==> config.mk <==
export PLATFORM = ihp-sg13g2
export DESIGN_NAME = fp_multicycle_controller
export DESIGN_NICKNAME = d
export VERILOG_FILES = /design/src/rtl/fp_multicycle_controller.sv
export SDC_FILE = /design/constraint.sdc
export NUM_CORES = 1
export LEC_CHECK = 0
export CAP_MARGIN = 40
export CORE_AREA = 18 18 81 84
export DETAILED_ROUTE_END_ITERATION = 7
export DIE_AREA = 0 0 99 102
export DONT_BUFFER_PORTS = 1
export GPL_TIMING_DRIVEN = 0
export PLACE_DENSITY = 0.38
export RECOVER_POWER = 25
export SYNTH_ARGS = -nofsm -noshare
export SYNTH_HDL_FRONTEND = slang
export SYNTH_SLANG_ARGS = --single-unit
==> constraint.sdc <==
create_clock -name CLK -period 1.2 [get_ports CLK]
set_input_delay 0.24 -clock CLK [delete_from_list [all_inputs] [get_ports CLK]]
set_output_delay 0.24 -clock CLK [all_outputs]
set_load 0.01 [all_outputs]
==> src/rtl/fp_multicycle_controller.sv <==
// Multicycle Moore main controller for the RV32IF core, with a bounded handshake to a multi-cycle FPU.
// The FP path (flw/fsw/fcomp decode, FPU states, wait counter, timeout flag) is compiled in only when FP_EXT_EN is defined.
module fp_multicycle_controller #(
    parameter int FPU_TIMEOUT = 32,
    parameter int CNT_W       = 8
) (
    input  logic       CLK,
    input  logic       RST,
    input  logic [6:0] OP,
    input  logic [4:0] funct5,
    input  logic       fpu_done,
    output logic       PCWrite,
    output logic       AdrSrc,
    output logic       IRWrite,
    output logic       MemWrite,
    output logic [1:0] ALUSrcA,
    output logic [1:0] ALUSrcB,
    output logic [1:0] ALU_OP,
    output logic [1:0] IMMSRC,
    output logic [2:0] ResultSrc,
    output logic       REGWRITE,
    output logic       REGWRITE_F,
    output logic       Branch,
    output logic       DATA_MEM_SRC,
    output logic       FPU_OP,
    output logic       fsrc,
    output logic       fpu_start,
    output logic       illegal,
    output logic       fpu_timeout,
    output logic [3:0] state
);

    typedef enum logic [3:0] {
        FETCH    = 4'd0,
        DECODE   = 4'd1,
        MEMADR   = 4'd2,
        MEMREAD  = 4'd3,
        MEMWB    = 4'd4,
        MEMWRITE = 4'd5,
        EXECR    = 4'd6,
        EXECI    = 4'd7,
        ALUWB    = 4'd8,
        BEQ      = 4'd9,
        JAL      = 4'd10,
        FPEXEC   = 4'd11,
        FPWAIT   = 4'd12,
        FPWB     = 4'd13,
        FMOVWB   = 4'd14,
        TRAP     = 4'd15
    } state_t;

    localparam logic [6:0] OP_LW  = 7'b0000011;
    localparam logic [6:0] OP_SW  = 7'b0100011;
    localparam logic [6:0] OP_R   = 7'b0110011;
    localparam logic [6:0] OP_I   = 7'b0010011;
    localparam logic [6:0] OP_BEQ = 7'b1100011;
    localparam logic [6:0] OP_JAL = 7'b1101111;

    state_t state_r, state_s;
    logic   illegal_r, illegal_s;

    // State register and sticky illegal-opcode flag
    always_ff @(posedge CLK) begin
        if (RST) begin
            state_r   <= FETCH;
            illegal_r <= 1'b0;
        end else begin
            state_r   <= state_s;
            illegal_r <= illegal_s;
        end
    end

`ifdef FP_EXT_EN
    localparam logic [6:0] OP_FLW   = 7'b0000111;
    localparam logic [6:0] OP_FSW   = 7'b0100111;
    localparam logic [6:0] OP_FP    = 7'b1010011;
    localparam logic [4:0] F5_FMVXW = 5'b11100;
    localparam logic [4:0] F5_FMVWX = 5'b11110;
    localparam logic [4:0] F5_FCVTW = 5'b11000;
    localparam logic [4:0] F5_FCMP  = 5'b10100;
    localparam logic [4:0] F5_FCVTS = 5'b11010;

    logic [CNT_W-1:0] cnt_r, cnt_s, cnt_inc_s;
    logic             timeout_r, timeout_s;

    assign cnt_inc_s = cnt_r + CNT_W'(1);

    // FPU wait counter and sticky timeout flag
    always_ff @(posedge CLK) begin
        if (RST) begin
            cnt_r     <= {CNT_W{1'b0}};
            timeout_r <= 1'b0;
        end else begin
            cnt_r     <= cnt_s;
            timeout_r <= timeout_s;
        end
    end

    assign fpu_timeout = timeout_r;
    assign fsrc        = (funct5 == F5_FCVTS);
`else
    logic unused_s;
    assign unused_s    = ^{fpu_done, funct5, CNT_W'(FPU_TIMEOUT)};
    assign fpu_timeout = 1'b0;
    assign fsrc        = 1'b0;
`endif

    assign illegal = illegal_r;
    assign state   = state_r;

    // Next-state logic; a timeout hit only matters when fpu_done is low in FPWAIT
    always_comb begin
        state_s   = state_r;
        illegal_s = illegal_r;
`ifdef FP_EXT_EN
        cnt_s     = cnt_r;
        timeout_s = timeout_r;
`endif
        case (state_r)
            FETCH:   state_s = DECODE;
            DECODE: begin
                case (OP)
                    OP_LW, OP_SW: state_s = MEMADR;
                    OP_R:         state_s = EXECR;
                    OP_I:         state_s = EXECI;
                    OP_BEQ:       state_s = BEQ;
                    OP_JAL:       state_s = JAL;
`ifdef FP_EXT_EN
                    OP_FLW, OP_FSW: state_s = MEMADR;
                    OP_FP: begin
                        if (funct5 == F5_FMVXW || funct5 == F5_FMVWX) begin
                            state_s = FMOVWB;
                        end else begin
                            state_s = FPEXEC;
                        end
                    end
`endif
                    default: begin
                        state_s   = TRAP;
                        illegal_s = 1'b1;
                    end
                endcase
            end
            MEMADR: begin
                if (OP[5]) begin
                    state_s = MEMWRITE;
                end else begin
                    state_s = MEMREAD;
                end
            end
            MEMREAD:                        state_s = MEMWB;
            EXECR, EXECI:                   state_s = ALUWB;
            MEMWB, MEMWRITE, ALUWB, BEQ, JAL: state_s = FETCH;
`ifdef FP_EXT_EN
            FPEXEC: begin
                state_s = FPWAIT;
                cnt_s   = {CNT_W{1'b0}};
            end
            FPWAIT: begin
                if (fpu_done) begin
                    state_s = FPWB;
                end else begin
                    cnt_s = cnt_inc_s;
                    if (cnt_inc_s == CNT_W'(FPU_TIMEOUT)) begin
                        state_s   = TRAP;
                        timeout_s = 1'b1;
                    end else begin
                        state_s = FPWAIT;
                    end
                end
            end
            FPWB, FMOVWB: state_s = FETCH;
`endif
            TRAP:    state_s = TRAP;
            default: begin
                state_s   = TRAP;
                illegal_s = 1'b1;
            end
        endcase
    end

    // Moore output decode of the state register
    always_comb begin
        PCWrite      = 1'b0;
        AdrSrc       = 1'b0;
        IRWrite      = 1'b0;
        MemWrite     = 1'b0;
        ALUSrcA      = 2'b00;
        ALUSrcB      = 2'b00;
        ALU_OP       = 2'b00;
        IMMSRC       = 2'b00;
        ResultSrc    = 3'b000;
        REGWRITE     = 1'b0;
        REGWRITE_F   = 1'b0;
        Branch       = 1'b0;
        DATA_MEM_SRC = 1'b0;
        FPU_OP       = 1'b0;
        fpu_start    = 1'b0;
        case (state_r)
            FETCH: begin
                IRWrite = 1'b1;
                PCWrite = 1'b1;
                ALUSrcB = 2'b10;
            end
            MEMADR: begin
                ALUSrcA = 2'b10;
                ALUSrcB = 2'b01;
                IMMSRC  = OP[5] ? 2'b01 : 2'b00;
            end
            MEMREAD: AdrSrc = 1'b1;
            MEMWB: begin
                ResultSrc = 3'b001;
                REGWRITE  = (OP == OP_LW);
`ifdef FP_EXT_EN
                REGWRITE_F = (OP == OP_FLW);
`endif
            end
            MEMWRITE: begin
                AdrSrc       = 1'b1;
                MemWrite     = 1'b1;
                DATA_MEM_SRC = (OP == OP_SW);
            end
            EXECR: begin
                ALUSrcA = 2'b10;
                ALU_OP  = 2'b10;
            end
            EXECI: begin
                ALUSrcA = 2'b10;
                ALUSrcB = 2'b01;
                ALU_OP  = 2'b10;
            end
            ALUWB: REGWRITE = 1'b1;
            BEQ: begin
                ALUSrcA = 2'b10;
                ALU_OP  = 2'b01;
                IMMSRC  = 2'b10;
                Branch  = 1'b1;
            end
            JAL: begin
                ALUSrcA   = 2'b01;
                ALUSrcB   = 2'b10;
                IMMSRC    = 2'b11;
                PCWrite   = 1'b1;
                REGWRITE  = 1'b1;
                ResultSrc = 3'b010;
            end
`ifdef FP_EXT_EN
            FPEXEC: fpu_start = 1'b1;
            FPWB: begin
                ResultSrc = 3'b011;
                FPU_OP    = 1'b1;
                if (funct5 == F5_FCVTW || funct5 == F5_FCMP) begin
                    REGWRITE = 1'b1;
                end else begin
                    REGWRITE_F = 1'b1;
                end
            end
            FMOVWB: begin
                if (funct5 == F5_FMVXW) begin
                    REGWRITE  = 1'b1;
                    ResultSrc = 3'b101;
                end else begin
                    REGWRITE_F = 1'b1;
                    ResultSrc  = 3'b100;
                end
            end
`endif
            default: ;
        endcase
    end

endmodule

==> results of run 1 <==
registers in the layout, summed over array words and instances, names as in the netlist:
name     cells
state        4
illegal      1
power by group:
group / switching (mW) / total (mW) / internal, mW
sequential: 0.0829 / 0.418 / 0.335
combinational: 0.460 / 0.918 / 0.459
clock: 0.0402 / 0.0917 / 0.0514
worst paths after layout:
check	end	slack, ps	cells past startpoint
worst min register to register	illegal	410	2
worst min-delay path	state[2]	150	1
worst max register to register	state[0]	280	5
worst max-delay path	DATA_MEM_SRC	60	5
cell usage after synthesis (all sizes together):
cell type,count,area (sq um)
buf,13,136.1
nor2,13,97.98
inv,6,34.47
nand2b,6,65.32
nor4,6,65.32
o21ai,6,54.43
a21oi,5,45.36
and2,5,50.80
dfrbpq,5,244.9
nor3,5,45.36
nand2,4,32.66
a221oi,3,43.55
nand3,3,27.22
nor2b,3,34.47
and3,2,25.40
nand4,2,21.77
or2,2,18.14
xnor2,2,29.03
a22oi,1,10.85
tiehi,1,7.258
tielo,1,7.258
repair_timing:
action	4_1_cts	5_1_grt
pin swaps	4	6
hold buffers	0	0
endpoints found under the hold margin	0	0
endpoints found under the setup margin	16	7
resized for setup	17	9
setup buffers	2	6
cell type report:
class                      count  area [sq um]
sequential                     5         252.2
multi-input combinational     68         727.6
fill                         285          2586
clock buffer                   3         27.22
inverter                       6         38.10
buffer                        13         137.9
clock inverter                 1         5.443
timing repair buffer          12         156.0
tie                           11         79.83
kinds of logic (layout without fill, tap and decap cells):
group,Yosys count,after routing,share of synthesized area [%]
xor gates and xnor gates,2,2,2.645
AOI/OAI and AO/OA,15,15,14.05
DFF,5,5,22.31
buffers and inverters,19,35,15.54
other,2,11,1.322
and+or+nand+nor,51,51,44.13
stage by stage:
stage / util [%] / area, sq um / std cells / power (mW)
2_1_floorplan: - / 1163 / 103 / 0.9557
3_3_place_gp: 29.00 / 1163 / 103 / 1.117
3_5_place_dp: 29.73 / 1192 / 107 / 1.133
4_1_cts: 32.76 / 1314 / 113 / 1.334
5_1_grt: 35.52 / 1424 / 119 / 1.545
6_report: 35.52 / 1424 / 119 / 1.428
metal layers:
layer / up-vias / track usage, %
Metal4: 0 / 0
Metal3: 4 / 6.540
Metal5: - / 0
Metal2: 315 / 10.81
Metal1: 356 / -
==> metrics.txt, run 1 <==
# TYPE chip_impl_metric gauge
chip_impl_metric{name="yosys.cell_types.count",unit=""} 30
chip_impl_metric{name="final_net_count",unit=""} 135
chip_impl_metric{name="power_density",unit="mW/mm^2"} 1003
chip_impl_info{name="critical_path.startpoint_type",value="flop"} 1
chip_impl_metric{name="timing.clock.skew",unit="ps"} 1.170
chip_impl_metric{name="post_syn_area",unit="sq mm"} 0.001098
chip_impl_metric{name="viasPerCell",unit=""} 5.672
chip_impl_info{name="worst_path_max_delay_cell",value="sg13g2_dfrbpq_2"} 1
chip_impl_metric{name="metal2_routed_wirelength_after_detailed_routing",unit="um"} 1719
chip_impl_metric{name="drc_errors",unit=""} 0
chip_impl_metric{name="placement.io_buffers",unit=""} 0
chip_impl_metric{name="hold_viol",unit=""} 0
chip_impl_metric{name="gp_congestion",unit=""} 0.4728
chip_impl_info{name="most-common-layout-cells",value="sg13g2_buf_1 (16), sg13g2_nor2_1 (10), sg13g2_inv_1 (6), sg13g2_o21ai_1 (6), sg13g2_tielo (6)"} 1
chip_impl_metric{name="max_cap_violations",unit=""} 0
chip_impl_metric{name="cts-root-to-sink-buffers",unit=""} 2
chip_impl_metric{name="tap_cells",unit=""} 0
chip_impl_metric{name="placementRows",unit=""} 17
chip_impl_metric{name="worst-endpoint-required",unit="ps"} 960
chip_impl_metric{name="floorplan.io_pins",unit=""} 43
chip_impl_info{name="crit_start",value="state[2]"} 1
chip_impl_metric{name="drtPass1Iterations",unit=""} 4
chip_impl_metric{name="drt_wl_total",unit="um"} 3012
chip_impl_metric{name="area_growth_syn_to_layout",unit="%"} 29.75
chip_impl_metric{name="insertion_delay",unit="ps"} 140
chip_impl_metric{name="htree_num_levels",unit=""} 1
chip_impl_metric{name="finalWorstPathRequiredPeriod",unit="ps"} 1138
chip_impl_info{name="layout_commonest_cell",value="sg13g2_buf_1"} 1
chip_impl_metric{name="tightest_slew",unit="ps"} 259.3
chip_impl_metric{name="yosys_warnings",unit=""} 1
chip_impl_metric{name="crit_share_post_route",unit="%"} 94.84
chip_impl_info{name="r2r_start",value="state[1]"} 1
chip_impl_metric{name="grt_max_degree",unit=""} 9
chip_impl_metric{name="fp.coreArea",unit="sq mm"} 0.004010
chip_impl_metric{name="drtAntennaViolNets",unit=""} 0
chip_impl_metric{name="clkSinkCount",unit=""} 5
chip_impl_metric{name="routed_wire_length_on_metal4",unit="um"} 6
chip_impl_metric{name="fin_worst_hold_slack",unit="ps"} 153.3
chip_impl_metric{name="synthesis.area_per_instance",unit="sq um"} 11.68
chip_impl_metric{name="timing.final.ws_setup",unit="ps"} 61.88
chip_impl_info{name="timing.critical_path.cells",value="buf_8 > buf_16 > nand2b_2 > or2_1 > nor4_2"} 1
chip_impl_metric{name="grt.overflow.total",unit=""} 0
chip_impl_metric{name="p_leak",unit="nW"} 165.2
chip_impl_metric{name="number_of_antenna_violations_at_the_first_check_in_global_routing",unit=""} 0
chip_impl_metric{name="vdd_drop_max",unit="mV"} 3.437
chip_impl_metric{name="setup_viol_count_final",unit=""} 0
chip_impl_info{name="outcome",value="finished, final reports clean"} 1
chip_impl_metric{name="number_of_buffer_and_inverter_stages_on_the_critical_path",unit=""} 2
chip_impl_metric{name="slew_headroom",unit="%"} 89.66
chip_impl_info{name="critical_path_start_end_classification",value="flop to primary output"} 1
chip_impl_metric{name="gr-usage-all-layers",unit="%"} 4.234
chip_impl_metric{name="numCtsBuffers",unit=""} 3
chip_impl_info{name="cts_tree",value="done"} 1
chip_impl_metric{name="drt_iter0_markers",unit=""} 42
chip_impl_metric{name="via_count_of_the_first_global_routing_pass",unit=""} 675
chip_impl_metric{name="critical_path_peak_fanout",unit=""} 8
chip_impl_metric{name="syn_inst",unit=""} 94
chip_impl_info{name="min_from",value="RST"} 1
chip_impl_metric{name="wire_per_inst",unit="um"} 25.31
chip_impl_metric{name="antennaDiodeCount",unit=""} 0
chip_impl_metric{name="post_route_cells_drive_above_1_share",unit="%"} 29.41
chip_impl_metric{name="vias_after_detailed_routing",unit=""} 675
chip_impl_metric{name="drv_fanout",unit=""} 0
chip_impl_metric{name="ys_seq_area_share",unit="%"} 22.31
chip_impl_metric{name="setup-tns-final",unit="ps"} 0
chip_impl_metric{name="timing_max_transition_violations_final",unit=""} 0
chip_impl_info{name="critical_path.top_delay_family",value="simple AND/OR/NAND/NOR gates"} 1
chip_impl_metric{name="dieHeight",unit="um"} 102
chip_impl_metric{name="start_util",unit="%"} 27.38
chip_impl_metric{name="worstPathArrival",unit="ps"} 900
chip_impl_metric{name="synth.ff_latch_count",unit=""} 5
chip_impl_metric{name="chipWidth",unit="um"} 99
chip_impl_metric{name="die-area",unit="sq mm"} 0.01010
chip_impl_info{name="grt_setup_unrepaired",value="yes"} 1
chip_impl_metric{name="highest_clock_rate",unit="MHz"} 878.6
chip_impl_info{name="topRoutingLayerUsed",value="Metal4"} 1
chip_impl_metric{name="grt_first_pass_wirelength",unit="um"} 4615
chip_impl_info{name="worst_hold_path_type",value="primary input to flop"} 1
chip_impl_metric{name="dp.final_hpwl",unit="um"} 2454
chip_impl_info{name="clock-root-buffer",value="sg13g2_buf_2"} 1
chip_impl_metric{name="route.metal3.wl",unit="um"} 1286
chip_impl_metric{name="detailedPlace.worstSlack",unit="ps"} -54.90
chip_impl_metric{name="path_clk_slew",unit="ps"} 30
chip_impl_info{name="endpoint_kind",value="primary output"} 1
chip_impl_metric{name="timing.critical_path.slowest_cell_delay",unit="ps"} 220
Power figures use the tool's default switching activity.
==> run 2, diff against run 1 <==
Settings changed: CORE_AREA 18 18 81 84 to 24 24 87 90, DIE_AREA 0 0 99 102 to 0 0 111 114, SLEW_MARGIN from default to 20.
==> metrics.txt, run 2 (synthesized netlist as in run 1, its figures left out) <==
# TYPE chip_impl_metric gauge
chip_impl_info{name="outcome",value="finished, final reports clean"} 1
chip_impl_metric{name="tap_cells",unit=""} 0
chip_impl_info{name="r2r_start",value="state[0]"} 1
chip_impl_metric{name="drtAntennaViolNets",unit=""} 0
chip_impl_metric{name="slew_headroom",unit="%"} 89.07
chip_impl_metric{name="dieHeight",unit="um"} 114
chip_impl_metric{name="vdd_drop_max",unit="mV"} 5.379
chip_impl_info{name="worst_hold_path_type",value="primary input to flop"} 1
chip_impl_metric{name="max_cap_violations",unit=""} 0
chip_impl_info{name="worstHoldEndpoint",value="state[2]"} 1
chip_impl_metric{name="grt_first_pass_wirelength",unit="um"} 4932
chip_impl_info{name="clock-root-buffer",value="sg13g2_buf_2"} 1
chip_impl_metric{name="via_count_of_the_first_global_routing_pass",unit=""} 714
chip_impl_metric{name="crit_share_post_route",unit="%"} 95.23
chip_impl_metric{name="worstPathArrival",unit="ps"} 900
chip_impl_metric{name="detailedPlace.worstSlack",unit="ps"} -77.41
chip_impl_metric{name="timing_max_transition_violations_final",unit=""} 0
chip_impl_metric{name="timing.final.ws_setup",unit="ps"} 57.26
chip_impl_metric{name="floorplan.io_pins",unit=""} 43
chip_impl_metric{name="fp.coreArea",unit="sq mm"} 0.003803
chip_impl_metric{name="largest_register_ffs",unit=""} 4
chip_impl_info{name="layout_commonest_cell",value="sg13g2_buf_1"} 1
chip_impl_metric{name="insertion_delay",unit="ps"} 140
chip_impl_metric{name="power_density",unit="mW/mm^2"} 1002
chip_impl_metric{name="drc_errors",unit=""} 0
chip_impl_metric{name="antennaDiodeCount",unit=""} 0
chip_impl_info{name="endpoint_kind",value="primary output"} 1
chip_impl_metric{name="setup_viol_count_final",unit=""} 0
chip_impl_metric{name="wire_per_inst",unit="um"} 27.25
chip_impl_metric{name="cts-root-to-sink-buffers",unit=""} 2
chip_impl_metric{name="cts.hold.buffers_added",unit=""} 0
chip_impl_metric{name="drv_fanout",unit=""} 0
chip_impl_metric{name="drt_iter0_markers",unit=""} 80
chip_impl_info{name="min_from",value="RST"} 1
chip_impl_metric{name="timing.clock.skew",unit="ps"} 2.134
chip_impl_metric{name="critical_path_peak_fanout",unit=""} 8
chip_impl_metric{name="drt_wl_total",unit="um"} 3216
chip_impl_metric{name="area_growth_syn_to_layout",unit="%"} 29.75
chip_impl_info{name="critical_path_start_end_classification",value="flop to primary output"} 1
chip_impl_metric{name="highest_clock_rate",unit="MHz"} 875.1
chip_impl_metric{name="rr_worst_depth",unit=""} 9
chip_impl_metric{name="post_route_cells_drive_above_1_share",unit="%"} 30.51
chip_impl_metric{name="drtPass1Iterations",unit=""} 4
chip_impl_metric{name="placementRows",unit=""} 16
chip_impl_metric{name="p_leak",unit="nW"} 152.4
chip_impl_metric{name="tightest_slew",unit="ps"} 273.9
chip_impl_metric{name="gr-usage-all-layers",unit="%"} 3.599
chip_impl_metric{name="htree_num_levels",unit=""} 1
chip_impl_metric{name="nFillCells",unit=""} 273
chip_impl_metric{name="numCtsBuffers",unit=""} 3
chip_impl_metric{name="grt.overflow.total",unit=""} 0
chip_impl_metric{name="finalWorstPathRequiredPeriod",unit="ps"} 1143
chip_impl_metric{name="gp_congestion",unit=""} 0.4991
chip_impl_info{name="r2r-end",value="state[1]"} 1
chip_impl_metric{name="worst_hold_path_cells",unit=""} 1
chip_impl_metric{name="finalPower",unit="mW"} 1.427
chip_impl_metric{name="dp.final_hpwl",unit="um"} 2706
chip_impl_metric{name="grt_max_degree",unit=""} 9
chip_impl_info{name="most-common-layout-cells",value="sg13g2_buf_1 (15), sg13g2_nor2_1 (10), sg13g2_o21ai_1 (6), sg13g2_tielo (6)"} 1
chip_impl_metric{name="die-area",unit="sq mm"} 0.01265
chip_impl_metric{name="worst-endpoint-required",unit="ps"} 960
chip_impl_metric{name="placement.io_buffers",unit=""} 0
chip_impl_metric{name="reg2reg_slack",unit="ps"} 120
chip_impl_info{name="cts_tree",value="done"} 1
chip_impl_metric{name="clkSinkCount",unit=""} 5
chip_impl_metric{name="number_of_antenna_violations_at_the_first_check_in_global_routing",unit=""} 0
chip_impl_metric{name="viasPerCell",unit=""} 5.678
chip_impl_metric{name="final_net_count",unit=""} 134
chip_impl_metric{name="vias_after_detailed_routing",unit=""} 670
chip_impl_info{name="critical_path.startpoint_type",value="flop"} 1
chip_impl_metric{name="hold_viol",unit=""} 0
chip_impl_metric{name="chipWidth",unit="um"} 111
chip_impl_metric{name="start_util",unit="%"} 28.86
chip_impl_metric{name="path_clk_slew",unit="ps"} 30
==> run 2: cell count changes in the layout (fill, tap and decap cells not counted), sizes merged <==
cell	previous run	this run
buf	28	27
==> run 2: cell type report <==
type / count / area, sq um / area share, %
inverter: 6 / 47.17 / 3.312
clock buffer: 3 / 27.22 / 1.911
clock inverter: 1 / 5.443 / 0.3822
tie: 11 / 79.83 / 5.605
buffer: 13 / 152.4 / 10.70
sequential: 5 / 252.2 / 17.71
timing repair buffer: 11 / 139.7 / 9.809
multi-input combinational: 68 / 720.3 / 50.57
==> run 2: critical path: stages, from the launching register on <==
cell             delay (ps)
sg13g2_dfrbpq_2         220
sg13g2_buf_8             90
sg13g2_buf_16            70
sg13g2_nand2b_2          60
sg13g2_or2_1            130
sg13g2_nor4_2           190
==> run 2: worst max-delay path by stage <==
stage | startpoint | end | slack, ps | cells after the start
2_1_floorplan | state[2] | DATA_MEM_SRC | 270 | 4
3_3_place_gp | state[2] | ALUSrcA[1] | 110 | 5
3_5_place_dp | state[2] | ALUSrcA[1] | -80 | 6
4_1_cts | state[0] | ResultSrc[1] | 0.2 | 5
5_1_grt | state[2] | DATA_MEM_SRC | -7 | 5
6_report | state[2] | DATA_MEM_SRC | 60 | 5
==> run 2: where the power goes <==
part           total, mW  internal [mW]  switching, mW
combinational      0.913          0.458          0.455
clock             0.0913         0.0514         0.0398
sequential         0.423          0.335         0.0874
==> run 2: what timing repair did <==
action,4_1_cts,5_1_grt
setup buffers,6,1
pin swaps,5,6
setup endpoints to repair,17,12
gates resized for setup,16,12
==> run 2: metal layers <==
metal	part of all wire, %	vias to the layer above	wire [um]	GRT usage, %
Metal1	-	355	-	-
Metal2	54	304	1744	9.256
Metal3	45	11	1445	5.627
Metal4	0.81	0	26	0
Metal5	0	-	0	0
==> run 2: per-stage QoR <==
step | instance area [sq um] | setup TNS [ps] | std cells | hold WS [ps] | utilization [%]
6_report | 1424 | 0 | 118 | 151.9 | 37.45
5_1_grt | 1424 | -7.357 | 118 | 131.6 | 37.45
4_1_cts | 1330 | 0 | 117 | 148.3 | 34.97
3_5_place_dp | 1192 | -266.7 | 107 | 301.0 | 31.35
3_3_place_gp | 1163 | 0 | 103 | 304.0 | 30.58
2_1_floorplan | 1163 | 0 | 103 | 292.7 | -
==> run 3, diff against run 2 <==
Settings changed: ABC_AREA from default to 1, PLACE_DENSITY 0.38 to 0.34.
Clock period 1.2 ns to 1.4 ns, I/O delays scaled along.
==> metrics.txt, run 3 <==
# TYPE chip_impl_metric gauge
chip_impl_info{name="outcome",value="finished, final reports clean"} 1
chip_impl_info{name="critical_path.startpoint_type",value="flop"} 1
chip_impl_metric{name="htree_num_levels",unit=""} 1
chip_impl_metric{name="drc_errors",unit=""} 0
chip_impl_info{name="layout_commonest_cell",value="sg13g2_nand2_1"} 1
chip_impl_info{name="most-common-layout-cells",value="sg13g2_nand2_1 (14), sg13g2_inv_1 (11), sg13g2_buf_1 (9), sg13g2_nor2_1 (8), sg13g2_tielo (6)"} 1
chip_impl_metric{name="p_leak",unit="nW"} 166.5
chip_impl_metric{name="syn_inst",unit=""} 87
chip_impl_metric{name="hold_viol",unit=""} 0
chip_impl_metric{name="vdd_drop_max",unit="mV"} 7.574
chip_impl_metric{name="insertion_delay",unit="ps"} 140
chip_impl_metric{name="viasPerCell",unit=""} 5.188
chip_impl_metric{name="final_net_count",unit=""} 117
chip_impl_metric{name="yosys_warnings",unit=""} 1
chip_impl_metric{name="dieHeight",unit="um"} 114
chip_impl_metric{name="power.clock.fraction",unit="%"} 9.5
chip_impl_metric{name="grt_max_degree",unit=""} 9
chip_impl_metric{name="grt.overflow.total",unit=""} 0
chip_impl_info{name="post_synth_main_area_contributors",value="sg13g2_dfrbpq_1 (26%), sg13g2_nand2_1 (11%), sg13g2_buf_1 (6.8%), sg13g2_nor2_1 (6.8%), sg13g2_inv_1 (6.3%)"} 1
chip_impl_metric{name="max_cap_violations",unit=""} 0
chip_impl_metric{name="combinationalPowerShare",unit="%"} 48.6
chip_impl_info{name="post-synth-top-area-cell",value="sg13g2_dfrbpq_1"} 1
chip_impl_metric{name="drt_iter0_markers",unit=""} 65
chip_impl_metric{name="cts-root-to-sink-buffers",unit=""} 2
chip_impl_metric{name="worstPathArrival",unit="ps"} 1050
chip_impl_metric{name="nFillCells",unit=""} 294
chip_impl_metric{name="postPlaceCellArea",unit="sq mm"} 0.001029
chip_impl_metric{name="worst-endpoint-required",unit="ps"} 1120
chip_impl_info{name="critical_path_start_end_classification",value="flop to primary output"} 1
chip_impl_metric{name="vias_after_detailed_routing",unit=""} 524
chip_impl_metric{name="drv_fanout",unit=""} 0
chip_impl_metric{name="yosys.cell_types.count",unit=""} 24
chip_impl_metric{name="detailedPlace.worstSlack",unit="ps"} -97.21
chip_impl_metric{name="wire_per_inst",unit="um"} 27.56
chip_impl_metric{name="path_clk_slew",unit="ps"} 40
chip_impl_metric{name="slew_headroom",unit="%"} 90.78
chip_impl_metric{name="area_growth_syn_to_layout",unit="%"} 16.13
chip_impl_metric{name="tightest_slew",unit="ps"} 231.3
chip_impl_metric{name="drt_wl_total",unit="um"} 2784
chip_impl_metric{name="drtPass1Iterations",unit=""} 4
chip_impl_metric{name="power_density",unit="mW/mm^2"} 773.1
chip_impl_info{name="synthMostInstantiatedCell",value="sg13g2_nand2_1"} 1
chip_impl_metric{name="setup_viol_count_final",unit=""} 0
chip_impl_metric{name="setup-tns-final",unit="ps"} 0
chip_impl_metric{name="start_util",unit="%"} 25.14
chip_impl_metric{name="antennaDiodeCount",unit=""} 0
chip_impl_metric{name="gr-usage-all-layers",unit="%"} 3.205
chip_impl_metric{name="timing.clock.skew",unit="ps"} 0.7980
chip_impl_metric{name="floorplan.io_pins",unit=""} 43
chip_impl_metric{name="post_route_cells_drive_above_1_share",unit="%"} 22.77
chip_impl_info{name="ys_dominant_reg_cell",value="sg13g2_dfrbpq_1"} 1
chip_impl_metric{name="drtAntennaViolNets",unit=""} 0
chip_impl_metric{name="synth_top_area_share",unit="%"} 25.62
chip_impl_metric{name="clkSinkCount",unit=""} 5
chip_impl_metric{name="placementRows",unit=""} 16
chip_impl_metric{name="placement.io_buffers",unit=""} 0
chip_impl_metric{name="synth.ff_latch_count",unit=""} 5
chip_impl_metric{name="chipWidth",unit="um"} 111
chip_impl_metric{name="fp.coreArea",unit="sq mm"} 0.003803
chip_impl_metric{name="grt_first_pass_wirelength",unit="um"} 4255
chip_impl_metric{name="die-area",unit="sq mm"} 0.01265
chip_impl_metric{name="synthesis.area_per_instance",unit="sq um"} 10.99
chip_impl_metric{name="crit_share_post_route",unit="%"} 94.82
chip_impl_metric{name="via_count_of_the_first_global_routing_pass",unit=""} 603
chip_impl_metric{name="ys_seq_area_share",unit="%"} 25.62
chip_impl_metric{name="finalWorstPathRequiredPeriod",unit="ps"} 1327
chip_impl_metric{name="power.net_switching",unit="mW"} 0.3809
chip_impl_metric{name="cellInternalPower",unit="mW"} 0.4775
chip_impl_info{name="cts_tree",value="done"} 1
chip_impl_metric{name="numCtsBuffers",unit=""} 3
chip_impl_info{name="worst_hold_path_type",value="primary input to flop"} 1
chip_impl_info{name="endpoint_kind",value="primary output"} 1
chip_impl_metric{name="fin_area",unit="sq mm"} 0.001110
chip_impl_metric{name="multi_input_comb_area",unit="sq um"} 547.9
chip_impl_metric{name="p_sw_share",unit="%"} 44.36
chip_impl_metric{name="largest_register_ffs",unit=""} 4
chip_impl_metric{name="number_of_antenna_violations_at_the_first_check_in_global_routing",unit=""} 0
chip_impl_metric{name="gp_congestion",unit=""} 0.5063
chip_impl_metric{name="critical_path_peak_fanout",unit=""} 8
chip_impl_info{name="clock-root-buffer",value="sg13g2_buf_2"} 1
chip_impl_metric{name="timing_max_transition_violations_final",unit=""} 0
chip_impl_metric{name="tap_cells",unit=""} 0
chip_impl_metric{name="dp.final_hpwl",unit="um"} 2443
chip_impl_metric{name="highest_clock_rate",unit="MHz"} 753.3
chip_impl_metric{name="post_syn_area",unit="sq um"} 956.2
chip_impl_metric{name="power.share.sequential",unit="%"} 41.9
chip_impl_metric{name="seq_area",unit="sq um"} 252.2
chip_impl_info{name="grt_setup_unrepaired",value="yes"} 1
chip_impl_info{name="synth_common_cells",value="sg13g2_nand2_1 (14), sg13g2_inv_1 (11), sg13g2_buf_1 (9), sg13g2_nor2_1 (9)"} 1
chip_impl_metric{name="timing.final.ws_setup",unit="ps"} 72.51
-- run 3: changes by cell type in the layout (fill, tap and decap cells not counted), moves of 4 or more --
cell             delta
sg13g2_buf_1        -6
sg13g2_inv_1        +6
sg13g2_nand2_1     +11
sg13g2_nand2b_2     -4
sg13g2_nor4_1       -4
sg13g2_nor3_1       -4
-- run 3: critical path: stages, from the launching register on --
cell and delay (ps):
sg13g2_dfrbpq_2 210, sg13g2_buf_8 80, sg13g2_buf_4 110, sg13g2_inv_2 50, sg13g2_nor3_2 150, sg13g2_inv_1 90, sg13g2_nand2b_1 90, sg13g2_buf_1 110
-- run 3: path summary, 6_finish.rpt --
kind           endpoint  depth (start not counted)  slack (ps)      from
min reg2reg     illegal                          2         320   illegal
min            state[2]                          1         190       RST
max reg2reg    state[1]                          5         440  state[1]
max          ALUSrcB[1]                          7          70  state[1]
-- run 3: cell families after synthesis --
family                    after synthesis  share of synthesized area (%)
other                                   2                          1.518
xor gates and xnor gates                1                          1.518
DFF                                     5                          25.62
buffers and inverters                  24                          18.98
AOI/OAI and AO/OA                      14                          14.99
and+or+nand+nor                        41                          37.38
-- run 3: area by class of cell --
class,instances,area share (%)
tie cells,11,7.190
plain buffers,10,8.007
multi-input cells,56,49.35
clock buffers,3,2.451
inverters,14,8.497
clock inverters,1,0.4902
repair buffers,1,1.307
flip-flops and latches,5,22.71
-- run 3: per-stage QoR --
stage / std cells / utilization [%] / hold WS (ps) / total power, mW
floorplan: 96 / - / 285.5 / 0.6395
global placement: 96 / 26.86 / 325.2 / 0.7646
global route: 101 / 29.20 / 176.8 / 0.9459
finish: 101 / 29.20 / 186.5 / 0.8585
detailed placement: 97 / 27.05 / 323.4 / 0.7580
CTS: 101 / 28.63 / 181.1 / 0.8624
-- run 3: timing repair --
action	in CTS	in global routing
gates resized for setup	6	6
setup buffers	0	0
pin swaps	1	3
hold buffers	0	0
hold endpoints to repair	0	0
endpoints found under the setup margin	10	7
-- run 3: per-layer routing --
layer   GRT usage, %  wire length, um  up-vias
Metal5             0                0        -
Metal4             0                4        0
Metal3         5.087             1265        2
Metal2         8.137             1515      229
Metal1             -                -      293
-- run 3: power groups by stage --
stage	sequential, mW	clock (mW)	combinational, mW
final	0.360	0.0815	0.417
after global placement	0.359	0	0.406
after floorplan	0.331	0	0.308
after detailed placement	0.357	0	0.400
after CTS	0.362	0.0858	0.415
after global routing	0.374	0.0916	0.481
